`config.mk`:
```
export PLATFORM = asap7
export DESIGN_NAME = softmax_row_scheduler
export DESIGN_NICKNAME = d
export VERILOG_FILES = /design/src/rtl/softmax_sched_pkg.sv /design/src/rtl/softmax_row_scheduler_arbiter.sv /design/src/rtl/softmax_row_scheduler.sv
export SDC_FILE = /design/constraint.sdc
export NUM_CORES = 1
export LEC_CHECK = 0
export ABC_AREA = 1
export BUFFER_PORTS_ARGS = -buffer_cell BUFx2_ASAP7_75t_R
export CAP_MARGIN = 20
export CORE_ASPECT_RATIO = 1.5
export CORE_MARGIN = 1.5
export CORE_UTILIZATION = 35
export CORNER = TC
export CTS_BUF_LIST = BUFx8_ASAP7_75t_R
export DETAILED_ROUTE_END_ITERATION = 8
export GPL_ROUTABILITY_DRIVEN = 0
export GPL_TIMING_DRIVEN = 0
export PLACE_DENSITY = 0.55
export SLEW_MARGIN = 20
export SYNTH_ARGS = -nofsm -noshare
export SYNTH_HDL_FRONTEND = slang
export SYNTH_HIERARCHICAL = 1
export SYNTH_MINIMUM_KEEP_SIZE = 0
export SYNTH_SLANG_ARGS = --single-unit
```
`constraint.sdc`:
```
# times in ps, capacitances in fF
create_clock -name clk -period 470 [get_ports clk]
set_clock_uncertainty 15 [all_clocks]
set_input_delay 23.5 -clock clk [delete_from_list [all_inputs] [get_ports clk]]
set_output_delay 23.5 -clock clk [all_outputs]
set_load 10 [all_outputs]
```
`src/rtl/softmax_sched_pkg.sv`:
```
// -----------------------------------------------------------------------------
// softmax_sched_pkg
//   Shared types and constants for the softmax row scheduler.
//   - sched_state_t : scheduler FSM states
//   - CLR_CYCLES    : number of cycles the engine reset is held low per row
// -----------------------------------------------------------------------------
package softmax_sched_pkg;

   typedef enum logic [2:0] {
      IDLE    = 3'd0,
      CLR     = 3'd1,
      FEED    = 3'd2,
      WAIT    = 3'd3,
      RADDR   = 3'd4,
      PRESENT = 3'd5
   } sched_state_t;

   localparam int CLR_CYCLES = 2;

endpackage

```
`src/rtl/softmax_row_scheduler_arbiter.sv`:
```
// -----------------------------------------------------------------------------
// rr_arbiter
//   Combinational round-robin grant. The search starts at requester `ptr`
//   and wraps; the first active request wins.
//   Ports:
//     req        in  NUM_REQ  request vector
//     ptr        in  IDW      highest-priority requester for this decision
//     en         in  1        grant enable (no grant when low)
//     grant_oh   out NUM_REQ  one-hot grant (all zero when nothing granted)
//     grant_idx  out IDW      encoded grant
// -----------------------------------------------------------------------------
module rr_arbiter #(
   parameter  int NUM_REQ = 4,
   localparam int IDW     = (NUM_REQ > 1) ? $clog2(NUM_REQ) : 1
) (
   input  logic [NUM_REQ-1:0] req,
   input  logic [IDW-1:0]     ptr,
   input  logic               en,
   output logic [NUM_REQ-1:0] grant_oh,
   output logic [IDW-1:0]     grant_idx
);

   always_comb begin
      int k;
      k         = 0;
      grant_oh  = '0;
      grant_idx = '0;
      if (en) begin
         for (int i = 0; i < NUM_REQ; i++) begin
            k = int'(ptr) + i;
            if (k >= NUM_REQ) k = k - NUM_REQ;
            if (req[k] && (grant_oh == '0)) begin
               grant_oh[k] = 1'b1;
               grant_idx   = IDW'(k);
            end
         end
      end
   end

endmodule

```
`src/rtl/softmax_row_scheduler.sv`:
```
// -----------------------------------------------------------------------------
// softmax_row_scheduler
//   Shares one softermax engine between NUM_REQ requesters, one full row at a
//   time. A row is granted round-robin, the engine is cleared, ROW_WIDTH
//   elements are streamed through, and once the engine reports completion the
//   result buffer is read back one word per two cycles.
//
//   Optional feature: define SOFTMAX_SCHED_TIMEOUT_EN to enable a watchdog on
//   the engine-completion wait (fires after TIMEOUT cycles, drops the row).
//
//   Ports:
//     clk, rst               clock, asynchronous active-high reset
//     req_valid/ready/data   per-requester element stream (flattened data)
//     out_valid/ready/data   result word stream, out_id = row owner,
//                            out_last marks the final word of the row
//     eng_rst_n              engine reset (active low)
//     eng_input_valid/vector element strobe and value to the engine
//     eng_read_addr          engine result buffer address
//     eng_final_out_valid    engine row complete (sticky)
//     eng_prob               engine buffer data, one cycle after address
//     busy                   FSM not idle
//     timeout_err            watchdog pulse (0 without the macro)
// -----------------------------------------------------------------------------
module softmax_row_scheduler
   import softmax_sched_pkg::*;
#(
   parameter  int NUM_REQ    = 4,
   parameter  int DATA_SIZE  = 8,
   parameter  int LARGE_SIZE = 16,
   parameter  int ROW_WIDTH  = 64,
   parameter  int TIMEOUT    = 1024,
   localparam int IDW        = (NUM_REQ > 1) ? $clog2(NUM_REQ) : 1,
   localparam int AW         = $clog2(ROW_WIDTH)
) (
   input  logic                           clk,
   input  logic                           rst,
   input  logic [NUM_REQ-1:0]             req_valid,
   output logic [NUM_REQ-1:0]             req_ready,
   input  logic [NUM_REQ*DATA_SIZE-1:0]   req_data,
   output logic                           out_valid,
   input  logic                           out_ready,
   output logic [LARGE_SIZE:0]            out_data,
   output logic [IDW-1:0]                 out_id,
   output logic                           out_last,
   output logic                           eng_rst_n,
   output logic                           eng_input_valid,
   output logic [DATA_SIZE-1:0]           eng_input_vector,
   output logic [AW-1:0]                  eng_read_addr,
   input  logic                           eng_final_out_valid,
   input  logic [LARGE_SIZE:0]            eng_prob,
   output logic                           busy,
   output logic                           timeout_err
);

   localparam int CW = AW + 1;

   if (ROW_WIDTH < 2 || (ROW_WIDTH & (ROW_WIDTH - 1)) != 0) begin : g_bad_row_width
      $error("softmax_row_scheduler: ROW_WIDTH must be a power of two >= 2");
   end
   if (TIMEOUT < 1) begin : g_bad_timeout
      $error("softmax_row_scheduler: TIMEOUT must be >= 1");
   end

   sched_state_t         state, next_state;
   logic [IDW-1:0]       rr_ptr;
   logic [IDW-1:0]       grant_id;
   logic [NUM_REQ-1:0]   grant_oh_q;
   logic [IDW-1:0]       arb_idx;
   logic [NUM_REQ-1:0]   arb_oh;
   logic [1:0]           clr_cnt;
   logic [CW-1:0]        elem_cnt;
   logic [AW-1:0]        rd_idx;
   logic                 eng_en_q;
   logic                 pres_first;
   logic [LARGE_SIZE:0]  prob_q;
   logic                 accept;
   logic                 wd_fire;

   rr_arbiter #(.NUM_REQ(NUM_REQ)) u_arb (
      .req       (req_valid),
      .ptr       (rr_ptr),
      .en        (state == IDLE),
      .grant_oh  (arb_oh),
      .grant_idx (arb_idx)
   );

   // State register
   always_ff @(posedge clk or posedge rst) begin
      if (rst) state <= IDLE;
      else     state <= next_state;
   end

   // Next-state logic
   always_comb begin
      next_state = state;
      case (state)
         IDLE:    if (|req_valid) next_state = CLR;
         CLR:     if (clr_cnt == 2'(CLR_CYCLES - 1)) next_state = FEED;
         FEED:    if (accept && (elem_cnt == CW'(ROW_WIDTH - 1))) next_state = WAIT;
         WAIT: begin
            if (eng_final_out_valid) next_state = RADDR;
            else if (wd_fire)        next_state = IDLE;
         end
         RADDR:   next_state = PRESENT;
         PRESENT: if (out_ready) next_state = out_last ? IDLE : RADDR;
         default: next_state = IDLE;
      endcase
   end

   // Output logic
   always_comb begin
      req_ready       = '0;
      accept          = 1'b0;
      eng_input_valid = 1'b0;
      out_valid       = 1'b0;
      out_last        = 1'b0;
      case (state)
         FEED: begin
            req_ready       = grant_oh_q;
            accept          = |(req_valid & grant_oh_q);
            eng_input_valid = accept;
         end
         PRESENT: begin
            out_valid = 1'b1;
            out_last  = (rd_idx == AW'(ROW_WIDTH - 1));
         end
         default: ;
      endcase
   end

   assign eng_input_vector = req_data[int'(grant_id)*DATA_SIZE +: DATA_SIZE];
   assign eng_read_addr    = rd_idx;
   assign out_id           = grant_id;
   assign busy             = (state != IDLE);
   // eng_en_q keeps the engine in reset until the first edge after rst drops.
   assign eng_rst_n        = eng_en_q && (state != CLR);
   // The engine answers one cycle after RADDR, i.e. in the first PRESENT
   // cycle; forward it then and hold the captured copy until accepted.
   assign out_data         = pres_first ? eng_prob : prob_q;

   // Row control: grant, clear, element count, read index, result capture
   always_ff @(posedge clk or posedge rst) begin
      if (rst) begin
         rr_ptr     <= '0;
         grant_id   <= '0;
         grant_oh_q <= '0;
         clr_cnt    <= '0;
         elem_cnt   <= '0;
         rd_idx     <= '0;
         eng_en_q   <= 1'b0;
         pres_first <= 1'b0;
         prob_q     <= '0;
      end else begin
         eng_en_q   <= 1'b1;
         pres_first <= (state == RADDR);
         if (pres_first) prob_q <= eng_prob;
         case (state)
            IDLE: begin
               if (|req_valid) begin
                  grant_id   <= arb_idx;
                  grant_oh_q <= arb_oh;
                  rr_ptr     <= (arb_idx == IDW'(NUM_REQ - 1)) ? '0 : arb_idx + IDW'(1);
                  clr_cnt    <= '0;
                  elem_cnt   <= '0;
               end
            end
            CLR:     clr_cnt <= clr_cnt + 2'd1;
            FEED:    if (accept) elem_cnt <= elem_cnt + CW'(1);
            WAIT:    if (eng_final_out_valid) rd_idx <= '0;
            PRESENT: if (out_ready && !out_last) rd_idx <= rd_idx + AW'(1);
            default: ;
         endcase
      end
   end

`ifdef SOFTMAX_SCHED_TIMEOUT_EN
   localparam int WDW = $clog2(TIMEOUT + 1);

   logic [WDW-1:0] wd_cnt;
   logic           timeout_q;

   // Counter sits at 0 outside WAIT so each wait starts a fresh count.
   assign wd_fire = (state == WAIT) && !eng_final_out_valid &&
                    (wd_cnt == WDW'(TIMEOUT - 1));

   always_ff @(posedge clk or posedge rst) begin
      if (rst) begin
         wd_cnt    <= '0;
         timeout_q <= 1'b0;
      end else begin
         timeout_q <= wd_fire;
         if (state == WAIT) wd_cnt <= wd_cnt + WDW'(1);
         else               wd_cnt <= '0;
      end
   end

   assign timeout_err = timeout_q;
`else
   assign wd_fire     = 1'b0;
   assign timeout_err = 1'b0;
`endif

endmodule
```
==> results of run 1 <==
==> report_power, final <==
part	switching (mW)	internal [mW]	leakage, nW
clock network	0.0356	0.0369	1.24
registers	0.0214	0.154	7.42
logic	0.445	0.237	37.5
==> kinds of logic after synthesis <==
| logic type | share of synthesized area, % |
|---|---|
| simple gates | 28.06 |
| compound gates | 25.32 |
| buf+inv | 7.599 |
| flops | 36.44 |
| xor+xnor | 2.398 |
| other cells | 0.1869 |
==> timing repair <==
| action | 4_1_cts | 5_1_grt |
|---|---|---|
| hold buffers | 27 | 5 |
| hold endpoints to repair | 31 | 5 |
| endpoints found under the setup margin | 1 | 1 |
| setup buffers | 2 | 3 |
| gates resized for setup | 1 | 2 |
| pin swaps | 2 | 4 |
==> cell usage after synthesis <==
cell / n
DFFASRHQNx1: 45
INVx1: 42
NAND2x1: 41
OA21x2: 36
AO21x1: 35
NOR2x1: 27
AND2x2: 21
NAND3x1: 17
OAI21x1: 17
AOI21x1: 16
AND3x1: 9
BUFx2: 9
NOR2x2: 6
XOR2x2: 6
NAND2x2: 4
BUFx3: 3
OAI22x1: 3
AOI22x1: 2
INVx3: 2
AO22x1: 1
AO31x2: 1
AOI211x1: 1
BUFx12f: 1
BUFx6f: 1
INVx2: 1
INVx4: 1
INVx5: 1
NAND3x2: 1
OR2x2: 1
TIEHIx1: 1
TIELOx1: 1
XNOR2x2: 1
==> registers in the layout, indices dropped and copies added, names as in the netlist <==
name,flops
state,3
grant_oh_q,4
pres_first,1
rr_ptr,2
prob_q,17
eng_en_q,1
elem_cnt,7
out_id,2
clr_cnt,2
eng_read_addr,6
==> routing by layer <==
metal / part of all wire (%) / vias up / global-route usage (%)
M2: 33 / 1910 / 10.71
M7: 0 / - / 0
M3: 53 / 144 / 13.00
M5: 9.2 / 0 / 3.949
M6: 0 / 0 / 0
M1: - / 1472 / -
M4: 4.6 / 73 / 1.288
==> layout make-up <==
cell class | instances | share of cell area (%)
tap | 104 | 4.789
clock inverter | 1 | 0.09210
inverter | 47 | 3.569
sequential | 45 | 26.94
clock buffer | 5 | 1.382
multi-input combinational | 246 | 41.54
tie | 47 | 3.247
buffer | 14 | 2.095
timing repair buffer | 137 | 16.35
==> critical path: stages (launching register included) <==
cell and delay, ps:
DFFASRHQNx1 59, INVx2 15, BUFx3 22, NOR2x2 19, INVx3 16, NAND2x2 17
NOR2x1 16, OAI21x1 33, OAI21x1 24, NOR2x2 21, NAND3x2 16, OAI21x1 23
NOR2x2 21, NAND3x1 17, AOI21x1 17, XOR2x2 39, AND3x1 24, AO21x1 16
==> final timing paths <==
check / end / slack [ps] / depth (start not counted)
max: rr_ptr[1]$_DFFE_PP0P_ / 19 / 17
min: prob_q[12]$_DFF_PP0_ / 2 / 3
max reg2reg: rr_ptr[1]$_DFFE_PP0P_ / 19 / 17
min reg2reg: elem_cnt[6]$_DFFE_PP0P_ / 42 / 1
max in group asynchronous: clr_cnt[0]$_DFFE_PP0P_ / 367 / 5
min in group asynchronous: prob_q[7]$_DFF_PP0_ / 4 / 4
==> impl_metrics.yaml, run 1 <==
cells_and_area:
  regArea_sq_um: 17.06
  final_nets: 600
  fin_util_pct: 48.00
  multiInputGateArea_sq_um: 26.30
  nFillCells: 742
  layout_common_cells: "BUFx2 (139), TIEHIx1 (46), DFFASRHQNx1 (45), NAND2x1 (40), INVx1 (40)"
  final_common_cell: "BUFx2"
  drive_above_1_share_pct: 44.83
  fin_area_sq_um: 63.32
  instances_no_fill: 646
  antenna_cells: 0
  area_delta_synth_final_pct: 35.25
critical_path:
  arrival_ps: 468
  crit_fanout: 4
  r2r-start: "rr_ptr[0]$_DFFE_PP0P_"
  setup.worst_path.class: "reg -> reg"
  worst_setup_path_end_kind: "flip-flop"
  startpoint: "rr_ptr[0]$_DFFE_PP0P_"
  cp.required_ps: 487
  startpoint_type: "flip-flop"
hold_path:
  min_from: "eng_prob[12]"
  hold_path.class: "in -> reg"
placement:
  dpl.cell_count: 603
  dp_slack_ps: -9.351
  hpwlAfterDp_um: 872.5
  placed_area_sq_um: 59.41
  portBuffers: 98
outcome:
  status: "finished clean"
floorplanning:
  start_util_pct: 35.49
  fp.dieW_um: 12.44
  core_area_sq_um: 131.9
  rows: 52
  die-height_um: 17.17
  io_pins: 100
  die_area_sq_um: 213.6
clock_tree:
  path_clk_slew_ps: 16
  root_buffer: "BUFx8"
  cts_sinks: 45
  clock_latency_ps: 49
  cts.htree.levels: 2
  cts_tree: "built"
  cts_buffers: 5
  cts_buffer_depth: 2
timing:
  finalHoldViolations: 0
  rsz0062_at_grt: "false"
  fmax_ghz: 2.218
  drv_slew: 0
  setup_slack_ps: 19.13
  setup_viol: 0
  relSlewSlack_pct: 67.96
  finalSetupTns_ps: 0
  worstMarginPinSlew_ps: 102.5
  period_share_pct: 95.93
  fin_crit_ps: 450.9
  fin_hold_ws_ps: 2.028
grt:
  overflow: 0
  gr-usage-all-layers_pct: 5.977
  grt_pass1_wl_um: 1646
  grt_max_degree: 17
  grt_pass1_vias: 3513
drt:
  ant_nets: 0
  vias_per_cell: 5.571
  drc_errors: 0
  drt-m2-wl_um: 347
  vias: 3599
  routed_wl_um: 1057
  dr.pass1.iters: 2
  drt_iter0_drc: 67
  wl_m3_um: 563
  wl_m4_um: 49
  detail_route.wl_per_cell_um: 1.636
yosys:
  synth_top_area_cell: "DFFASRHQNx1"
  synth_warnings: 33
  yosys.area.top_type_share_pct: 36.44
  synth_area_sq_um: 46.82
  syn_inst: 354
  synth.top_cells.by_area: "DFFASRHQNx1 (36%), OA21x2 (7.8%), NAND2x1 (7.7%)"
  synth.avg_cell_area_sq_um: 0.1322
  ys_seq_area_share_pct: 36.44
  synth_cell_type_count: 32
  ys_ff_latch: 45
flow_run:
  drv_cap: 0
power_and_ir_drop:
  peakVddDrop_v: 0.003864
  p_per_area_nw_per_um2: 14690
  p_total_mw: 0.9303
  p_leak_nw: 46.18
(Power assumes the default switching activity.)
==> run 2: changes to the inputs <==
Settings changed: GPL_TIMING_DRIVEN 0 to default.
==> impl_metrics.yaml, run 2 (synthesis gave the netlist of run 1 again) <==
timing:
  fmax_ghz: 2.219
  drv_slew: 0
  setup_viol: 0
  period_share_pct: 95.88
  relSlewSlack_pct: 38.27
  finalSetupTns_ps: 0
  fin_crit_ps: 450.6
  worstMarginPinSlew_ps: 197.5
  fin_hold_ws_ps: 1.459
  rsz0062_at_grt: "false"
  finalHoldViolations: 0
power_and_ir_drop:
  peakVddDrop_v: 0.003857
  p_leak_nw: 44.59
  p_per_area_nw_per_um2: 14850
  swShare_pct: 53.92
  clkPwrFrac_pct: 8.9
  pwr-share-comb_pct: 70.4
  p_int_mw: 0.4259
  p_seq_share_pct: 20.7
  switchingPower_mw: 0.4984
critical_path:
  r2r_cells: 17
  cp.required_ps: 488
  path_cells: "INVx2, BUFx6f, INVx5, NAND2x1, AOI21x1, NOR2x2, OAI21x1, OAI21x1, NOR2x2, NAND3x2, OAI21x1, INVx1, AND2x2, AOI21x1, XOR2x2, AND3x1, AO21x1"
  startpoint_type: "flip-flop"
  worst_setup_path_end_kind: "flip-flop"
  crit_fanout: 8
  critPathTopFamily: "compound AO/OA/AOI/OAI gates"
  slowest_delay_ps: 60
  crit_top_cell: "OAI21x1"
  slowest_stage: "DFFASRHQNx1"
  crit_buf_inv: 4
  cp.depth: 17
  arrival_ps: 469
  setup.worst_path.class: "reg -> reg"
hold_path:
  hold_path.class: "in -> reg"
  whs_path_depth: 3
clock_tree:
  cts.htree.levels: 2
  cts_buffers: 5
  cts_buffer_depth: 2
  clock_latency_ps: 49
  path_clk_slew_ps: 16
  cts_sinks: 45
  root_buffer: "BUFx8"
  cts_tree: "built"
floorplanning:
  die_area_sq_um: 213.6
  core_area_sq_um: 131.9
  io_pins: 100
  die-height_um: 17.17
  fp.dieW_um: 12.44
  rows: 52
  start_util_pct: 35.49
cells_and_area:
  antenna_cells: 0
  largest_register_ffs: 17
  area_delta_synth_final_pct: 32.98
  instances_no_fill: 637
  fin_area_sq_um: 62.26
  drive_above_1_share_pct: 43.71
  final_common_cell: "BUFx2"
  layout_common_cells: "BUFx2 (129), TIEHIx1 (46), DFFASRHQNx1 (45), NAND2x1 (41), INVx1 (40)"
  regMostFlops: "prob_q"
  fin_util_pct: 47.19
  final_nets: 589
placement:
  portBuffers: 98
  dpl.cell_count: 595
  placed_area_sq_um: 58.41
  hpwlAfterDp_um: 823.8
drt:
  routed_wl_um: 1014
  detail_route.wl_per_cell_um: 1.592
  vias: 3551
  ant_nets: 0
  drt_iter0_drc: 53
  vias_per_cell: 5.575
  dr.pass1.iters: 3
  drc_errors: 0
grt:
  grt_pass1_wl_um: 1636
  gr-usage-all-layers_pct: 5.844
  overflow: 0
  grt_max_degree: 46
  grt_pass1_vias: 3558
outcome:
  status: "finished clean"
flow_run:
  drv_cap: 0
==> run 2: final timing paths <==
| kind | start | to | slack [ps] |
|---|---|---|---|
| setup / recovery | rr_ptr[0]$_DFFE_PP0P_ | rr_ptr[1]$_DFFE_PP0P_ | 19 |
| hold / removal | eng_prob[1] | prob_q[1]$_DFF_PP0_ | 1 |
| setup reg to reg | rr_ptr[0]$_DFFE_PP0P_ | rr_ptr[1]$_DFFE_PP0P_ | 19 |
| hold reg to reg | elem_cnt[6]$_DFFE_PP0P_ | elem_cnt[6]$_DFFE_PP0P_ | 42 |
| max in group asynchronous | rst | rr_ptr[0]$_DFFE_PP0P_ | 398 |
| min in group asynchronous | rst | eng_read_addr[1]$_DFFE_PP0P_ | 4 |
==> run 2: routing by layer <==
layer / vias up / routed length [um] / part of all wire [%] / GRT usage (%)
M7: - / 0 / 0 / 0
M6: 0 / 0 / 0 / 0
M5: 0 / 99 / 9.8 / 3.837
M4: 69 / 46 / 4.5 / 1.250
M3: 145 / 520 / 51 / 12.37
M2: 1885 / 347 / 34 / 10.93
M1: 1452 / - / - / -
==> run 2: power groups by stage <==
stage          combinational, mW  sequential [mW]  clock [mW]
2_1_floorplan              0.564            0.176           0
4_1_cts                    0.647            0.191      0.0847
6_report                   0.651            0.191      0.0824
5_1_grt                    0.679            0.194      0.0880
3_5_place_dp               0.641            0.194           0
3_3_place_gp               0.639            0.193           0
==> run 2: area by class of cell <==
type,count,area (sq um)
Fill cell,738,69.66
Multi-Input combinational cell,246,26.24
Sequential cell,45,17.06
Timing Repair Buffer,140,10.42
Tap cell,104,3.033
Inverter,47,2.274
Tie cell,47,2.056
Clock buffer,6,1.050
Clock inverter,2,0.1166
==> run 2: timing repair <==
item	CTS	global route
hold buffers	31	0
endpoints found under the setup margin	0	5
gates resized for setup	0	3
endpoints found under the hold margin	18	0
setup buffers	0	3
==> run 2: stage by stage <==
step / power, mW / setup WS [ps]
floorplan: 0.7404 / 20.04
global placement: 0.8320 / 13.83
detailed placement: 0.8349 / 1.988
CTS: 0.9224 / 0.5199
global route: 0.9614 / 1.084
finish: 0.9243 / 19.38
==> run 2: worst min-delay path, cell delays in order <==
cell	delay [ps]
BUFx2	15
BUFx2	17
OA21x2	23
==> run 3: changes to the inputs <==
Settings changed: PLACE_DENSITY 0.55 to default.
==> impl_metrics.yaml, run 3 (synthesis gave the netlist of run 1 again) <==
outcome:
  status: "finished clean"
timing:
  fin_hold_ws_ps: 2.056
  finalSetupTns_ps: 0
  rsz0062_at_grt: "false"
  finalHoldViolations: 0
  fin_crit_ps: 447.3
  setup_slack_ps: 22.72
  worstMarginPinSlew_ps: 194.7
  period_share_pct: 95.17
  relSlewSlack_pct: 39.16
  setup_viol: 0
  drv_slew: 0
  fmax_ghz: 2.236
drt:
  ant_nets: 0
  vias_per_cell: 5.624
  wl_m3_um: 534
  detail_route.wl_per_cell_um: 1.651
  wl_m4_um: 54
  vias: 3498
  routed_wl_um: 1027
  drt_iter0_drc: 26
  drc_errors: 0
  dr.pass1.iters: 2
  drt-m2-wl_um: 341
cells_and_area:
  drive_above_1_share_pct: 42.28
  fin_area_sq_um: 61.10
  largest_register_ffs: 17
  final_nets: 576
  area_delta_synth_final_pct: 30.52
  antenna_cells: 0
  layout_common_cells: "BUFx2 (117), TIEHIx1 (46), DFFASRHQNx1 (45), NAND2x1 (40), INVx1 (40)"
  regMostFlops: "prob_q"
  instances_no_fill: 622
  fin_util_pct: 46.32
  final_common_cell: "BUFx2"
  nFillCells: 737
  multiInputGateArea_sq_um: 26.30
  regArea_sq_um: 17.06
grt:
  gr-usage-all-layers_pct: 5.941
  grt_pass1_vias: 3434
  overflow: 0
  grt_pass1_wl_um: 1642
  grt_max_degree: 46
power_and_ir_drop:
  swShare_pct: 54.49
  pwr-share-comb_pct: 71.2
  switchingPower_mw: 0.4983
  p_total_mw: 0.9145
  p_int_mw: 0.4161
  clkPwrFrac_pct: 7.9
  p_seq_share_pct: 20.9
  peakVddDrop_v: 0.004510
  p_leak_nw: 43.45
  p_per_area_nw_per_um2: 14970
critical_path:
  r2r_cells: 17
  arrival_ps: 465
  startpoint_type: "flip-flop"
  worst_setup_path_end_kind: "flip-flop"
  crit_fanout: 12
  cp.required_ps: 488
  setup.worst_path.class: "reg -> reg"
floorplanning:
  start_util_pct: 35.49
  rows: 52
  die_area_sq_um: 213.6
  io_pins: 100
  core_area_sq_um: 131.9
  fp.dieW_um: 12.44
  die-height_um: 17.17
clock_tree:
  cts_buffer_depth: 2
  path_clk_slew_ps: 16
  clock_latency_ps: 49
  cts_sinks: 45
  cts_tree: "built"
  cts.htree.levels: 2
  cts_buffers: 5
  root_buffer: "BUFx8"
flow_run:
  drv_cap: 0
hold_path:
  whs_path_depth: 3
  hold_path.class: "in -> reg"
placement:
  placed_area_sq_um: 58.23
  hpwlAfterDp_um: 856.7
  dpl.cell_count: 593
  dp_slack_ps: 11.92
  portBuffers: 98
[run 3: cell count changes in the layout (fill, tap and decap cells not counted), sizes merged]
| cell | change |
|---|---|
| INV | -1 |
| BUF | -14 |
[run 3: critical path, stage by stage (launching register included)]
cell and delay (ps):
DFFASRHQNx1 55, INVx1 14, BUFx6f 27, INVx5 15, NAND2x1 17, AOI21x1 16
NOR2x2 15, OAI21x1 26, OAI21x1 31, NOR2x2 21, NAND3x2 23, OAI21x1 19
INVx1 18, AND2x2 23, AOI21x1 13, XOR2x2 37, AND3x1 24, AO21x1 16
[run 3: power by group through the flow]
stage	registers (mW)	clock network (mW)	logic (mW)
finish	0.191	0.0718	0.652
global route	0.194	0.0769	0.679
CTS	0.191	0.0741	0.643
detailed placement	0.194	0	0.639
global placement	0.193	0	0.634
floorplan	0.176	0	0.564
[run 3: path summary, 6_finish.rpt]
kind	from	end	slack (ps)
worst max-delay path	rr_ptr[0]$_DFFE_PP0P_	rr_ptr[1]$_DFFE_PP0P_	23
worst min-delay path	eng_prob[2]	prob_q[2]$_DFF_PP0_	2
worst max register to register	rr_ptr[0]$_DFFE_PP0P_	rr_ptr[1]$_DFFE_PP0P_	23
worst min register to register	elem_cnt[6]$_DFFE_PP0P_	elem_cnt[6]$_DFFE_PP0P_	42
max in group asynchronous	rst	prob_q[2]$_DFF_PP0_	397
min in group asynchronous	rst	eng_read_addr[1]$_DFFE_PP0P_	6
[run 3: final cells by class]
class / instances / share of cell area, %
well taps: 104 / 4.963
repair buffers: 127 / 15.49
tie cells: 47 / 3.364
multi-input cells: 246 / 43.04
inverters: 47 / 3.698
clock inverters: 1 / 0.09544
clock buffers: 5 / 1.432
flip-flops and latches: 45 / 27.92
[run 3: what timing repair did]
action | in CTS | in global routing
resized for setup | 0 | 3
endpoints found under the hold margin | 18 | 0
hold buffers | 19 | 0
endpoints found under the setup margin | 0 | 1
setup buffers | 0 | 4
[run 3: routing by layer]
metal	part of all wire [%]	vias up	global-route usage (%)
M7	0	-	0
M6	0	0	0
M4	5.3	70	1.497
M1	-	1424	-
M3	52	154	12.57
M2	33	1850	10.95
M5	9.3	0	3.855
